[config.mk]
export PLATFORM = ihp-sg13g2
export DESIGN_NAME = updown_counter_sync
export DESIGN_NICKNAME = d
export VERILOG_FILES = /design/src/rtl/counter_pkg.sv /design/src/rtl/edge_sync.sv /design/src/rtl/updown_counter_sync.sv
export SDC_FILE = /design/constraint.sdc
export NUM_CORES = 1
export LEC_CHECK = 0
export BUFFER_PORTS_ARGS = -buffer_cell sg13g2_buf_4
export CAP_MARGIN = 20
export CORE_ASPECT_RATIO = 0.7
export CORE_MARGIN = 20
export CORE_UTILIZATION = 32
export DETAILED_ROUTE_END_ITERATION = 7
export PLACE_DENSITY = 0.55
export SLEW_MARGIN = 20
export SYNTH_ARGS = -nofsm -noshare
export SYNTH_HDL_FRONTEND = slang
export SYNTH_SLANG_ARGS = --single-unit
[constraint.sdc]
create_clock -name clk -period 1.7 [get_ports clk]
set_input_delay 0.34 -clock clk [delete_from_list [all_inputs] [get_ports clk]]
set_output_delay 0.34 -clock clk [all_outputs]
set_load 0.005 [all_outputs]
[src/rtl/counter_pkg.sv]
// Shared constants for the up/down event counter family.
package counter_pkg;

    localparam int CNT_WRAP = 0;
    localparam int CNT_SAT  = 1;
    localparam int CNT_W    = 10;

endpackage

[src/rtl/edge_sync.sv]
// Synchronises an asynchronous strobe into clk and flags each rising edge
// with a one-cycle pulse driven only from flops.
module edge_sync #(
    parameter int STAGES = 2
) (
    input  logic clk,
    input  logic rst,
    input  logic d_async,
    output logic rise
);

    logic [STAGES-1:0] sync_q;
    logic              prev_q;

    always_ff @(posedge clk or posedge rst) begin
        if (rst) begin
            sync_q <= '0;
            prev_q <= 1'b0;
        end else begin
            sync_q <= {sync_q[STAGES-2:0], d_async};
            prev_q <= sync_q[STAGES-1];
        end
    end

    // Both operands are flops, so the edge pulse has no path from d_async.
    assign rise = sync_q[STAGES-1] & ~prev_q;

endmodule

[src/rtl/updown_counter_sync.sv]
// Fully synchronous up/down event counter with wrap or saturate mode,
// clear/load and registered boundary and overflow/underflow flags.
module updown_counter_sync
    import counter_pkg::*;
#(
    parameter int WIDTH       = CNT_W,
    parameter int SATURATE    = CNT_WRAP,
    parameter int SYNC_STAGES = 2
) (
    input  logic             clk,
    input  logic             rst,
    input  logic             inc,
    input  logic             dec,
    input  logic             clr,
    input  logic             load,
    input  logic [WIDTH-1:0] load_value,
    output logic [WIDTH-1:0] counter,
    output logic             at_max,
    output logic             at_min,
    output logic             ovf,
    output logic             unf
);

    localparam logic [WIDTH-1:0] MAX_VAL = '1;
    localparam logic [WIDTH:0]   ONE_X   = {{WIDTH{1'b0}}, 1'b1};

    logic             up, dn;
    logic [WIDTH-1:0] cnt_q, cnt_d;
    logic             at_max_q, at_max_d;
    logic             at_min_q, at_min_d;
    logic             ovf_q, ovf_d;
    logic             unf_q, unf_d;
    logic [WIDTH:0]   sum, diff;

    edge_sync #(.STAGES(SYNC_STAGES)) u_inc_sync (
        .clk     (clk),
        .rst     (rst),
        .d_async (inc),
        .rise    (up)
    );

    edge_sync #(.STAGES(SYNC_STAGES)) u_dec_sync (
        .clk     (clk),
        .rst     (rst),
        .d_async (dec),
        .rise    (dn)
    );

    // The extra top bit of sum/diff is the carry out of max / borrow out of zero.
    assign sum  = {1'b0, cnt_q} + ONE_X;
    assign diff = {1'b0, cnt_q} - ONE_X;

    always_comb begin
        cnt_d = cnt_q;
        ovf_d = 1'b0;
        unf_d = 1'b0;
        if (clr) begin
            cnt_d = '0;
        end else if (load) begin
            cnt_d = load_value;
        end else if (up && !dn) begin
            ovf_d = sum[WIDTH];
            if (sum[WIDTH] && (SATURATE != CNT_WRAP)) begin
                cnt_d = cnt_q;
            end else begin
                cnt_d = sum[WIDTH-1:0];
            end
        end else if (dn && !up) begin
            unf_d = diff[WIDTH];
            if (diff[WIDTH] && (SATURATE != CNT_WRAP)) begin
                cnt_d = cnt_q;
            end else begin
                cnt_d = diff[WIDTH-1:0];
            end
        end
        at_max_d = (cnt_d == MAX_VAL);
        at_min_d = (cnt_d == '0);
    end

    always_ff @(posedge clk or posedge rst) begin
        if (rst) begin
            cnt_q    <= '0;
            at_max_q <= 1'b0;
            at_min_q <= 1'b1;
            ovf_q    <= 1'b0;
            unf_q    <= 1'b0;
        end else begin
            cnt_q    <= cnt_d;
            at_max_q <= at_max_d;
            at_min_q <= at_min_d;
            ovf_q    <= ovf_d;
            unf_q    <= unf_d;
        end
    end

    assign counter = cnt_q;
    assign at_max  = at_max_q;
    assign at_min  = at_min_q;
    assign ovf     = ovf_q;
    assign unf     = unf_q;

endmodule

# Word level (Yosys, flattened, before mapping)
# Index checks and enable logic that the tools add are counted.
# Widths: inputs -> output; s select.
dict set report word_totals {
  ff_bits 20
  latchBits 0
  mem_bits_rw 0
  romBits 0
  memories 0
}
dict set report op_classes {
  add_sub_neg 2
  n_mul 0
  n_div 0
  magnitude_cmp 0
  eq_ne 1
  n_shift 0
  n_mux 11
  n_bitwise 4
  n_reduce_logical 5
}
# operator count
set op_table {}
lappend op_table {{$mux 10} 4}
lappend op_table {{$add 10x1->11 const B} 1}
lappend op_table {{$sub 10x1->11 const B} 1}
lappend op_table {{$eq 10x10->1 const B} 1}
lappend op_table {{$logic_not 10->1} 1}
lappend op_table {{$mux 1} 7}
lappend op_table {{$and 1x1->1} 2}
lappend op_table {{$logic_and 1x1->1} 2}
lappend op_table {{$logic_not 1->1} 2}
lappend op_table {{$not 1->1} 2}

# Logic depth before layout (Yosys ltp)
# Gate-level depths: netlist of run 1.
dict set report logic_depth {
  depth_word 9
  mapped_depth 8
}

# Cells and area by module
# A second synthesis of run 1 with hierarchy kept.
dict set report unflattened {
  cells_unflattened 142
  area_unflattened_um2 2202.6
}
# mod n_inst cells_each area_per_inst_um2 seq_area_each_um2
set modules_own_cells {}
lappend modules_own_cells {updown_counter_sync 1 132 1872.3 685.8}
lappend modules_own_cells {edge_sync 2 5 165.1 147.0}

# Least setup slack after synthesis of run 1
# Ideal clock, no wire load.
dict set report synth_path {
  path_type {register to register}
  startpoint {register cnt_q[0], in the netlist counter[0]}
  endpoint {register at_min_q, in the netlist at_min}
  setup_ns 0.140
  arrival_time_ns 1.089
  t_required_ns 1.560
  setup_slack_ns 0.471
  path_stages_with_launch 8
  n_path_buf 1
  period_less_slack_ns 1.229
  path_cell_list {dfrbpq_1 > buf_16 > nand3_1 > nor3_2 > mux2_2 > mux2_1 > nor3_1 > nand4_1}
}
dict set report synth_via {
  elab_chain_cells 6
}
# element line
set synth_lines {}
lappend synth_lines {{start: declaration} updown_counter_sync.sv:28} ;# logic [WIDTH-1:0] cnt_q, cnt_d;
lappend synth_lines {{start signal: assignment} updown_counter_sync.sv:88} ;# cnt_q <= cnt_d;
lappend synth_lines {{$sub 10x1->11} updown_counter_sync.sv:51} ;# assign diff = {1'b0, cnt_q} - ONE_X;
lappend synth_lines {{$mux 10} updown_counter_sync.sv:68} ;# end else if (dn && !up) begin
lappend synth_lines {{$mux 10 *} updown_counter_sync.sv:61} ;# end else if (up && !dn) begin
lappend synth_lines {{$mux 10 *} updown_counter_sync.sv:59} ;# end else if (load) begin
lappend synth_lines {{$mux 10 *} updown_counter_sync.sv:57} ;# if (clr) begin
lappend synth_lines {{$logic_not 10->1 *} updown_counter_sync.sv:77} ;# at_min_d = (cnt_d == '0);
lappend synth_lines {{end signal: assignment} updown_counter_sync.sv:90} ;# at_min_q <= at_min_d;
lappend synth_lines {{end: declaration} updown_counter_sync.sv:30} ;# logic at_min_q, at_min_d;
# Every way passes the cells marked *; elsewhere a longest branch is shown, timed or not.

# Worst setup path after layout of run 1
dict set report layout_path {
  startpoint {register u_dec_sync.sync_q[1]}
  endpoint {register at_min_q, in the netlist at_min}
}
dict set report layout_via {
  elab_chain_cells 7
}
# element line
set layout_lines {}
lappend layout_lines {{start: declaration} edge_sync.sv:12} ;# logic [STAGES-1:0] sync_q;
lappend layout_lines {{start signal: assignment} edge_sync.sv:20} ;# sync_q <= {sync_q[STAGES-2:0], d_async};
lappend layout_lines {{$and 1x1->1 *} edge_sync.sv:26} ;# assign rise = sync_q[STAGES-1] & ~prev_q;
lappend layout_lines {{$logic_and 1x1->1 or $logic_not 1->1 (tied branches)} {updown_counter_sync.sv:68, updown_counter_sync.sv:61}}
lappend layout_lines {{$mux 10 or $logic_and 1x1->1 (tied branches)} {updown_counter_sync.sv:68, updown_counter_sync.sv:61}}
lappend layout_lines {{$mux 10 *} updown_counter_sync.sv:61}
lappend layout_lines {{$mux 10 *} updown_counter_sync.sv:59}
lappend layout_lines {{$mux 10 *} updown_counter_sync.sv:57}
lappend layout_lines {{$logic_not 10->1 *} updown_counter_sync.sv:77}
# Marked as above.

==> results.sh, run 1 <==
export IMPL_post_synth_inst_count=169
export IMPL_routed_via_count=1395
export IMPL_timing_hold_worst_class="flip-flop to flip-flop"
export IMPL_final_period_minus_worst_setup_slack_ps=1530
export IMPL_fin_nets=228
export IMPL_ant_nets=0
export IMPL_post_synthesis_cell_type_count=36
export IMPL_drt_pass1_iterations=4
export IMPL_cts_buffer_depth=2
export IMPL_holdWs_ps=189
export IMPL_leakagePower_nw=311
export IMPL_ctsResizeCount=0
export IMPL_preCtsSetupSlack_ps=194
export IMPL_clock_skew_final_ps=5.16
export IMPL_outcome="finished clean"
export IMPL_numCtsBuffers=5
export IMPL_synth_top_cell_by_area="dfrbpq_1"
export IMPL_dpl_hpwl_microns=5000
export IMPL_numClockSinks=20
export IMPL_diodes=0
export IMPL_finalWirelength_microns=6100
export IMPL_setup_worst_path_end="at_min"
export IMPL_worstSetupEndpointType="flip-flop"
export IMPL_crit_chain="nor2b_2 -> buf_1 -> xnor2_1 -> a221oi_1 -> or2_2 -> a221oi_1 -> nand4_1"
export IMPL_top_cell_types_by_occurrence_after_synthesis="dfrbpq_1 (20), nand2_1 (13), nor2_1 (13), nand3_1 (9), inv_1 (8)"
export IMPL_critical_path_top_delay_family="simple AND/OR/NAND/NOR gates"
export IMPL_fmaxAchievable_mhz=653
export IMPL_critical_path_class="flip-flop to flip-flop"
export IMPL_cap_violations=0
export IMPL_clock_tree_root_cell="buf_4"
export IMPL_cp_num_cells=7
export IMPL_total_nets_after_synthesis=185
export IMPL_final_critical_path_setup_slack_ps=169
export IMPL_path_max_fanout=7
export IMPL_nWellTaps=0
export IMPL_place_gp_congestion=0.516
export IMPL_max_slew_worst_pin_slew_ps=323
export IMPL_max_stage_delay_ps=210
export IMPL_port_buffers=29
export IMPL_power_density_mw_per_mm2=347
export IMPL_routed_via_density=6.64
export IMPL_clock_latency_on_the_worst_skew_pair_ps=190
export IMPL_totalNegativeSetupSlack_ps=0
export IMPL_core_area_sq_mm=0.00786
export IMPL_fin_crit_sh=0.901
export IMPL_path_buf_inv=1
export IMPL_setup_worst_path_start="u_dec_sync.sync_q[1]"
export IMPL_setup_violations_final=0
export IMPL_post_cts_hold_buffer_count=0
export IMPL_detailedRoute_firstIterationViolations=118
export IMPL_ios=30
export IMPL_drv_fanout=0
export IMPL_wire_per_inst_microns=29.0
export IMPL_yosysWarnings=1
export IMPL_syn2layout_area_growth_pct=15.7
export IMPL_drive_gt1_frac=0.262
export IMPL_yosys_top_cells_area="dfrbpq_1 (36%), nor4_2 (5.6%), buf_8 (4.4%)"
export IMPL_tritoncts="built"
export IMPL_critical_path_required_ps=1740
export IMPL_ff2ff_path_depth=7
export IMPL_worst_path_most_repeated_cell="a221oi_1"
export IMPL_synth_largest_type_area_fraction=0.362
export IMPL_worstPathArrival_ps=1570
export IMPL_first_global_vias=1495
export IMPL_synth_flop_cell="dfrbpq_1"
export IMPL_grt_overflow_total=0
export IMPL_chipWidth_microns=150
export IMPL_synth_most_common_cell="dfrbpq_1"
export IMPL_ys_seq_area_frac=0.362
export IMPL_reg2reg_from="u_dec_sync.sync_q[1]"
export IMPL_grt_first_pass_wirelength_microns=9750
export IMPL_final_hold_viol_count=0
export IMPL_critical_path_reg2reg_endpoint="at_min"
export IMPL_grt_antenna_before_repair=0
export IMPL_start_kind="flip-flop"
export IMPL_detail_route_drc_violations=0
export IMPL_vdd_ir_drop_max_uv=2840
export IMPL_slew_viol_final=0
export IMPL_pin_count_of_the_biggest_net_entering_global_routing=9
export IMPL_cts_repair_timing_setup_buffer_count=0
export IMPL_fp_dieArea_sq_mm=0.0175
export IMPL_die_h_microns=117
export IMPL_grt_total_usage=0.0499
export IMPL_ys_ff_latch=20
export IMPL_clk_transition_reported_paths_ps=40
export IMPL_timing_reg2reg_setup_slack_ps=170
export IMPL_rows=19
export IMPL_initial_utilization=0.344
export IMPL_crit_slowest_cell="dfrbpq_1"
export IMPL_cts_htree_levels=2
export IMPL_synth_area_per_cell_sq_um=16.0
export IMPL_grt_setup_unrepaired="false"
export IMPL_max_slew_headroom=0.871
export IMPL_post_synth_instance_area_sq_mm=0.00271
==> power by group <==
| group | internal, mW | switching [mW] | total (mW) |
|---|---|---|---|
| Sequential | 0.659 | 0.0205 | 0.680 |
| Clock | 0.108 | 0.109 | 0.218 |
| Combinational | 0.0916 | 0.0979 | 0.190 |
==> sequential cells by signal, indices dropped and copies added, names as in the netlist <==
signal             count
ovf                    1
u_dec_sync.sync_q      2
u_inc_sync.prev_q      1
u_dec_sync.prev_q      1
u_inc_sync.sync_q      2
counter               10
unf                    1
at_max                 1
at_min                 1
==> cell type report <==
| type | instances | area (sq um) |
|---|---|---|
| Fill cell | 501 | 4730 |
| Sequential cell | 20 | 980 |
| Timing Repair Buffer | 46 | 546 |
| Clock buffer | 5 | 72.6 |
| Inverter | 8 | 43.5 |
| Multi-Input combinational cell | 131 | 1490 |
==> worst min-delay path by stage <==
stage / startpoint / end / slack, ps / depth (start not counted)
2_1_floorplan: u_dec_sync.sync_q[0] / u_dec_sync.sync_q[1] / 180 / 0
3_3_place_gp: u_inc_sync.sync_q[0] / u_inc_sync.sync_q[1] / 180 / 0
3_5_place_dp: u_dec_sync.sync_q[0] / u_dec_sync.sync_q[1] / 180 / 0
4_1_cts: u_dec_sync.sync_q[0] / u_dec_sync.sync_q[1] / 190 / 0
5_1_grt: u_dec_sync.sync_q[0] / u_dec_sync.sync_q[1] / 200 / 0
6_report: u_dec_sync.sync_q[0] / u_dec_sync.sync_q[1] / 190 / 0
==> through the flow <==
stage	power [mW]	area [sq um]	utilization	instances
floorplan	0.811	2710	-	169
global placement	0.876	3060	0.389	205
detailed placement	0.875	3060	0.389	205
CTS	1.09	3130	0.398	210
global route	1.13	3130	0.398	210
finish	1.09	3130	0.398	210
==> cell usage in the layout, fill, tap and decap left out, types with 2 or more instances in the layout <==
master     n
o21ai_1    6
xnor2_1    4
inv_1      8
and3_1     2
nand2b_2   2
a22oi_1    6
and2_1     6
or4_1      3
nand2b_1   2
nor2_2     2
a221oi_1   5
nor2b_2    2
nor2b_1    2
and4_1     4
dfrbpq_1  20
a21oi_1    6
buf_1     16
buf_4     34
or3_1      4
nand2_1   13
nor3_1     7
a21o_1     2
nor3_2     3
nor2_1    13
nand4_1    6
nor4_1     3
or2_2      2
nor4_2     7
mux2_1     5
nand3b_1   2
nand3_1    9
==> routing by layer <==
layer	wire length, microns	GRT usage
Metal2	2980	0.113
Metal3	3020	0.0886
Metal4	106	0
Metal5	0	0
==> cell families (layout without fill, tap and decap cells) <==
family | count (synthesis) | count (layout) | share of synthesized area
muxes | 6 | 6 | 0.0409
and+or+nand+nor | 96 | 96 | 0.387
buffers and inverters | 18 | 59 | 0.0878
AOI/OAI and AO/OA | 25 | 25 | 0.100
DFF | 20 | 20 | 0.362
xor gates and xnor gates | 4 | 4 | 0.0214
(Power assumes the default switching activity.)
==> run 2: changes to the inputs <==
--- a/config.mk
+++ b/config.mk
@@ -5,13 +5,14 @@
 export SDC_FILE = /design/constraint.sdc
 export NUM_CORES = 1
 export LEC_CHECK = 0
+export ABC_AREA = 1
 export BUFFER_PORTS_ARGS = -buffer_cell sg13g2_buf_4
 export CAP_MARGIN = 20
 export CORE_ASPECT_RATIO = 0.7
 export CORE_MARGIN = 20
 export CORE_UTILIZATION = 32
 export DETAILED_ROUTE_END_ITERATION = 7
-export PLACE_DENSITY = 0.55
+export PLACE_DENSITY = 0.57
 export SLEW_MARGIN = 20
 export SYNTH_ARGS = -nofsm -noshare
 export SYNTH_HDL_FRONTEND = slang
==> results.sh, run 2 <==
export IMPL_clock_latency_on_the_worst_skew_pair_ps=190
export IMPL_dpl_hpwl_microns=3470
export IMPL_post_synth_instance_area_sq_mm=0.00208
export IMPL_core_area_sq_mm=0.00617
export IMPL_hp_start="u_dec_sync.sync_q[0]"
export IMPL_diodes=0
export IMPL_max_slew_worst_pin_slew_ps=231
export IMPL_pin_count_of_the_biggest_net_entering_global_routing=9
export IMPL_finalWirelength_microns=4060
export IMPL_numCtsBuffers=5
export IMPL_post_synthesis_cell_type_count=20
export IMPL_crit_slowest_cell="dfrbpq_1"
export IMPL_final_critical_path_setup_slack_ps=306
export IMPL_nWellTaps=0
export IMPL_routed_via_count=1015
export IMPL_ctsResizeCount=0
export IMPL_total_nets_after_synthesis=170
export IMPL_layout_commonest_cell="nand2_1"
export IMPL_path_max_fanout=6
export IMPL_post_synth_inst_count=154
export IMPL_final_cell_mix="nand2_1 (44), buf_4 (34), nand3_1 (21), dfrbpq_1 (20), inv_1 (18)"
export IMPL_initial_utilization=0.338
export IMPL_fin_cells=191
export IMPL_place_inst=186
export IMPL_ant_nets=0
export IMPL_timing_reg2reg_setup_slack_ps=310
export IMPL_wire_per_inst_microns=21.3
export IMPL_totalNegativeSetupSlack_ps=0
export IMPL_grt_setup_unrepaired="false"
export IMPL_setup_worst_path_end="at_min"
export IMPL_clk_transition_reported_paths_ps=40
export IMPL_crit_chain="nand2_1 -> nor3_1 -> nand2_1 -> nor2_1 -> nand3_1 -> nand3_1 -> nand3_1 -> nor2_1 -> nand2_1"
export IMPL_clock_skew_final_ps=3.88
export IMPL_dominant_combinational_cell_family_by_area_after_synthesis="simple AND/OR/NAND/NOR gates"
export IMPL_setup_worst_path_start="counter[0]"
export IMPL_synth_flop_cell="dfrbpq_1"
export IMPL_muxShareOfSynthArea=0
export IMPL_critical_path_class="flip-flop to flip-flop"
export IMPL_synth_xor_area_share=0.0209
export IMPL_critical_path_reg2reg_endpoint="at_min"
export IMPL_drt_pass1_iterations=5
export IMPL_grt_total_usage=0.0418
export IMPL_clock_tree_root_cell="buf_4"
export IMPL_ff2ff_path_depth=9
export IMPL_die_h_microns=108
export IMPL_preCtsSetupSlack_ps=237
export IMPL_max_slew_headroom=0.908
export IMPL_fin_nets=209
export IMPL_vdd_ir_drop_max_uv=4280
export IMPL_grt_overflow_total=0
export IMPL_drive_gt1_frac=0.257
export IMPL_cts_htree_levels=2
export IMPL_leakagePower_nw=234
export IMPL_synth_top_cell_by_area="dfrbpq_1"
export IMPL_chipWidth_microns=136
export IMPL_yosys_top_cells_area="dfrbpq_1 (47%), nand2_1 (15%), nand3_1 (9.1%)"
export IMPL_tritoncts="built"
export IMPL_final_hold_viol_count=0
export IMPL_final_period_minus_worst_setup_slack_ps=1390
export IMPL_final_area_sq_mm=0.00260
export IMPL_synth_most_common_cell="nand2_1"
export IMPL_syn2layout_area_growth_pct=24.7
export IMPL_synth_largest_type_area_fraction=0.470
export IMPL_report_power_total_mw=1.01
export IMPL_fin_crit_sh=0.820
export IMPL_outcome="finished clean"
export IMPL_start_kind="flip-flop"
export IMPL_grt_antenna_before_repair=0
export IMPL_worstPathArrival_ps=1460
export IMPL_port_buffers=29
export IMPL_yosysWarnings=1
export IMPL_ys_ff_latch=20
export IMPL_synthSimpleGateAreaFrac=0.419
export IMPL_first_global_vias=1113
export IMPL_detailedRoute_firstIterationViolations=45
export IMPL_detail_route_drc_violations=0
export IMPL_top_cell_types_by_occurrence_after_synthesis="nand2_1 (44), nand3_1 (21), dfrbpq_1 (20), inv_1 (18), nor2_1 (13)"
export IMPL_cap_violations=0
export IMPL_grt_first_pass_wirelength_microns=6620
export IMPL_utilization=0.421
export IMPL_synth_compound_gate_area_share=0.0348
export IMPL_ios=30
export IMPL_cts_repair_timing_setup_buffer_count=0
export IMPL_synth_area_per_cell_sq_um=13.5
export IMPL_detailed_place_area_sq_mm=0.00253
export IMPL_ys_seq_area_frac=0.470
export IMPL_numClockSinks=20
export IMPL_fmaxAchievable_mhz=717
export IMPL_critical_path_required_ps=1770
export IMPL_largest_register_ffs=10
export IMPL_post_cts_hold_buffer_count=0
export IMPL_place_gp_congestion=0.473
export IMPL_max_stage_delay_ps=250
export IMPL_rows=17
export IMPL_slew_viol_final=0
export IMPL_worstSetupEndpointType="flip-flop"
export IMPL_drv_fanout=0
export IMPL_setup_violations_final=0
export IMPL_holdWs_ps=196
export IMPL_fp_dieArea_sq_mm=0.0147
export IMPL_power_density_mw_per_mm2=388
export IMPL_reg2reg_from="counter[0]"
export IMPL_cts_buffer_depth=2
export IMPL_timing_hold_worst_class="flip-flop to flip-flop"
export IMPL_routed_via_density=5.31
[run 2: worst min path at each step]
stage | endpoint | slack [ps] | depth (start not counted)
final | u_dec_sync.sync_q[1] | 200 | 0
after global routing | u_inc_sync.sync_q[1] | 200 | 0
after CTS | u_dec_sync.sync_q[1] | 200 | 0
after detailed placement | u_dec_sync.sync_q[1] | 190 | 0
after global placement | u_dec_sync.sync_q[1] | 180 | 0
after floorplan | u_dec_sync.sync_q[1] | 180 | 0
[run 2: layer usage]
| metal | up-vias | part of all wire | wire length, microns | track usage |
|---|---|---|---|---|
| Metal1 | 574 | - | - | - |
| Metal3 | 4 | 0.45 | 1840 | 0.0676 |
| Metal2 | 437 | 0.54 | 2210 | 0.104 |
| Metal4 | 0 | 0.0025 | 10 | 0 |
| Metal5 | - | 0 | 0 | 0 |
[run 2: layout make-up]
class / instances / area (sq um)
Sequential cell: 20 / 980
Timing Repair Buffer: 32 / 443
Fill cell: 400 / 3570
Multi-Input combinational cell: 114 / 989
Clock buffer: 5 / 72.6
Inverter: 20 / 116
[run 2: critical path, delay by kind of cell (launching register included)]
kind / cells / cell delay, ps
DFF: 1 / 250
and+or+nand+nor: 9 / 1030
[run 2: cells by family after synthesis]
kind of cell    count (synthesis)
simple gates                  103
buf+inv                        20
xor+xnor                        3
compound gates                  8
flops                          20
[run 2: power breakdown]
group	internal, mW	total, mW	switching (mW)
sequential	0.658	0.674	0.0156
clock	0.108	0.207	0.0991
combinational	0.0641	0.127	0.0626
==> run 3: changes to the inputs <==
==> constraint.sdc (replaced) <==
create_clock -name clk -period 1.45 [get_ports clk]
set_input_delay 0.29 -clock clk [delete_from_list [all_inputs] [get_ports clk]]
set_output_delay 0.29 -clock clk [all_outputs]
set_load 0.005 [all_outputs]
==> results.sh, run 3 (synthesized netlist as in run 2, its figures left out) <==
export IMPL_outcome="finished clean"
export IMPL_power_share_sequential=0.657
export IMPL_clk_transition_reported_paths_ps=40
export IMPL_pwr_share_comb=0.140
export IMPL_crit_chain="inv_4 -> nand2_2 -> nor2_2 -> nand4_1 -> nor3_2 -> nand4_1 -> nand3_1 -> nand3_1 -> nor2_1 -> nand2_1"
export IMPL_detail_route_drc_violations=0
export IMPL_drt_pass1_iterations=4
export IMPL_initial_utilization=0.338
export IMPL_setup_violations_final=0
export IMPL_max_stage_delay_ps=200
export IMPL_nWellTaps=0
export IMPL_path_buf_inv=1
export IMPL_critical_path_class="flip-flop to flip-flop"
export IMPL_pin_count_of_the_biggest_net_entering_global_routing=9
export IMPL_cap_violations=0
export IMPL_clock_tree_root_cell="buf_4"
export IMPL_core_area_sq_mm=0.00617
export IMPL_power_switching_share=0.183
export IMPL_final_critical_path_setup_slack_ps=68.5
export IMPL_report_power_total_mw=1.20
export IMPL_clock_latency_on_the_worst_skew_pair_ps=190
export IMPL_detailedRoute_firstIterationViolations=47
export IMPL_ios=30
export IMPL_numClockSinks=20
export IMPL_layout_commonest_cell="nand2_1"
export IMPL_diodes=0
export IMPL_finalWirelength_microns=4520
export IMPL_place_gp_congestion=0.474
export IMPL_chipWidth_microns=136
export IMPL_cts_buffer_depth=2
export IMPL_final_area_sq_mm=0.00272
export IMPL_dpl_hpwl_microns=3770
export IMPL_final_period_minus_worst_setup_slack_ps=1380
export IMPL_fin_nets=218
export IMPL_fin_crit_sh=0.953
export IMPL_wire_per_inst_microns=22.6
export IMPL_crit_slowest_cell="dfrbpq_2"
export IMPL_metal3WireLength_microns=1970
export IMPL_multi_input_comb_area_sq_mm=0.00102
export IMPL_leakagePower_nw=228
export IMPL_wl_metal4_microns=237
export IMPL_start_kind="flip-flop"
export IMPL_drv_fanout=0
export IMPL_final_cell_mix="nand2_1 (40), buf_4 (34), nand3_1 (21), inv_1 (18), dfrbpq_1 (17)"
export IMPL_post_cts_hold_buffer_count=0
export IMPL_clock_skew_final_ps=4.91
export IMPL_clkPwrFrac=0.204
export IMPL_holdWs_ps=186
export IMPL_first_global_vias=1102
export IMPL_max_slew_headroom=0.913
export IMPL_critical_path_top_delay_family="simple AND/OR/NAND/NOR gates"
export IMPL_port_buffers=29
export IMPL_fmaxAchievable_mhz=724
export IMPL_place_inst=191
export IMPL_grt_antenna_before_repair=0
export IMPL_cp_num_cells=10
export IMPL_power_density_mw_per_mm2=442
export IMPL_setup_worst_path_start="u_dec_sync.prev_q"
export IMPL_fill_cells=397
export IMPL_final_seq_area_sq_um=985
export IMPL_power_report_internal_total_mw=0.984
export IMPL_cts_htree_levels=2
export IMPL_timing_reg2reg_setup_slack_ps=70
export IMPL_final_hold_viol_count=0
export IMPL_max_slew_worst_pin_slew_ps=218
export IMPL_preCtsSetupSlack_ps=46.7
export IMPL_grt_first_pass_wirelength_microns=6760
export IMPL_setup_worst_path_end="at_min"
export IMPL_worstSetupEndpointType="flip-flop"
export IMPL_path_max_fanout=3
export IMPL_worstPathArrival_ps=1450
export IMPL_vdd_ir_drop_max_uv=11800
export IMPL_routed_via_density=5.50
export IMPL_ant_nets=0
export IMPL_numCtsBuffers=5
export IMPL_totalNegativeSetupSlack_ps=0
export IMPL_grt_overflow_total=0
export IMPL_critical_path_required_ps=1520
export IMPL_detailed_place_area_sq_mm=0.00257
export IMPL_utilization=0.441
export IMPL_timing_hold_worst_class="primary input to flip-flop"
export IMPL_routed_via_count=1099
export IMPL_fp_dieArea_sq_mm=0.0147
export IMPL_reg2reg_from="u_dec_sync.prev_q"
export IMPL_switchingPower_mw=0.220
export IMPL_fin_cells=200
export IMPL_ff2ff_path_depth=10
export IMPL_grt_setup_unrepaired="true"
export IMPL_drive_gt1_frac=0.310
export IMPL_die_h_microns=108
export IMPL_largest_register_ffs=10
export IMPL_slew_viol_final=0
export IMPL_grt_total_usage=0.0432
export IMPL_critical_path_reg2reg_endpoint="at_min"
export IMPL_rows=17
export IMPL_tritoncts="built"
export IMPL_syn2layout_area_growth_pct=30.5
export IMPL_metal2_length_microns=2310
run 3: cell types whose count changed in the layout (fill, tap and decap cells not counted), moves of 3 or more:
cell | before | now
nor2_1 | 13 | 10
dfrbpq_1 | 20 | 17
nor2_2 | 7 | 10
buf_1 | 3 | 10
nand2_1 | 44 | 40
dfrbpq_2 | 0 | 3
nand2_2 | 3 | 7
run 3: what timing repair did:
item / CTS / global route
endpoints found under the setup margin: 0 / 2
gates resized for setup: 0 / 13
setup buffers: 0 / 4
run 3: worst min path at each step:
| stage | from | to | slack (ps) | depth (start not counted) |
|---|---|---|---|---|
| after detailed placement | u_dec_sync.sync_q[0] | u_dec_sync.sync_q[1] | 180 | 0 |
| after global placement | u_inc_sync.sync_q[0] | u_inc_sync.sync_q[1] | 190 | 0 |
| after global routing | dec | u_dec_sync.sync_q[0] | 170 | 1 |
| final | inc | u_inc_sync.sync_q[0] | 190 | 1 |
| after floorplan | u_dec_sync.sync_q[0] | u_dec_sync.sync_q[1] | 180 | 0 |
| after CTS | dec | u_dec_sync.sync_q[0] | 180 | 1 |
run 3: cell type report:
class,instances,share of cell area
Inverter,20,0.0427
Multi-Input combinational cell,114,0.375
Timing Repair Buffer,41,0.193
Clock buffer,5,0.0267
Sequential cell,20,0.362
run 3: worst register-to-register path, stage by stage (launching register included):
cell,delay [ps]
dfrbpq_2,200
inv_4,30
nand2_2,60
nor2_2,80
nand4_1,190
nor3_2,150
nand4_1,190
nand3_1,80
nand3_1,150
nor2_1,90
nand2_1,50
run 3: power groups by stage:
stage / Sequential, mW / Combinational, mW / Clock [mW]
3_3_place_gp: 0.795 / 0.157 / 0
3_5_place_dp: 0.795 / 0.160 / 0
6_report: 0.791 / 0.168 / 0.245
2_1_floorplan: 0.794 / 0.0786 / 0
4_1_cts: 0.787 / 0.160 / 0.249
5_1_grt: 0.792 / 0.185 / 0.270
run 3: routing by layer:
metal,global-route usage,up-vias,share of wire
Metal1,-,596,-
Metal2,0.107,474,0.51
Metal3,0.0700,29,0.44
Metal4,0.000664,0,0.052
Metal5,0,-,0
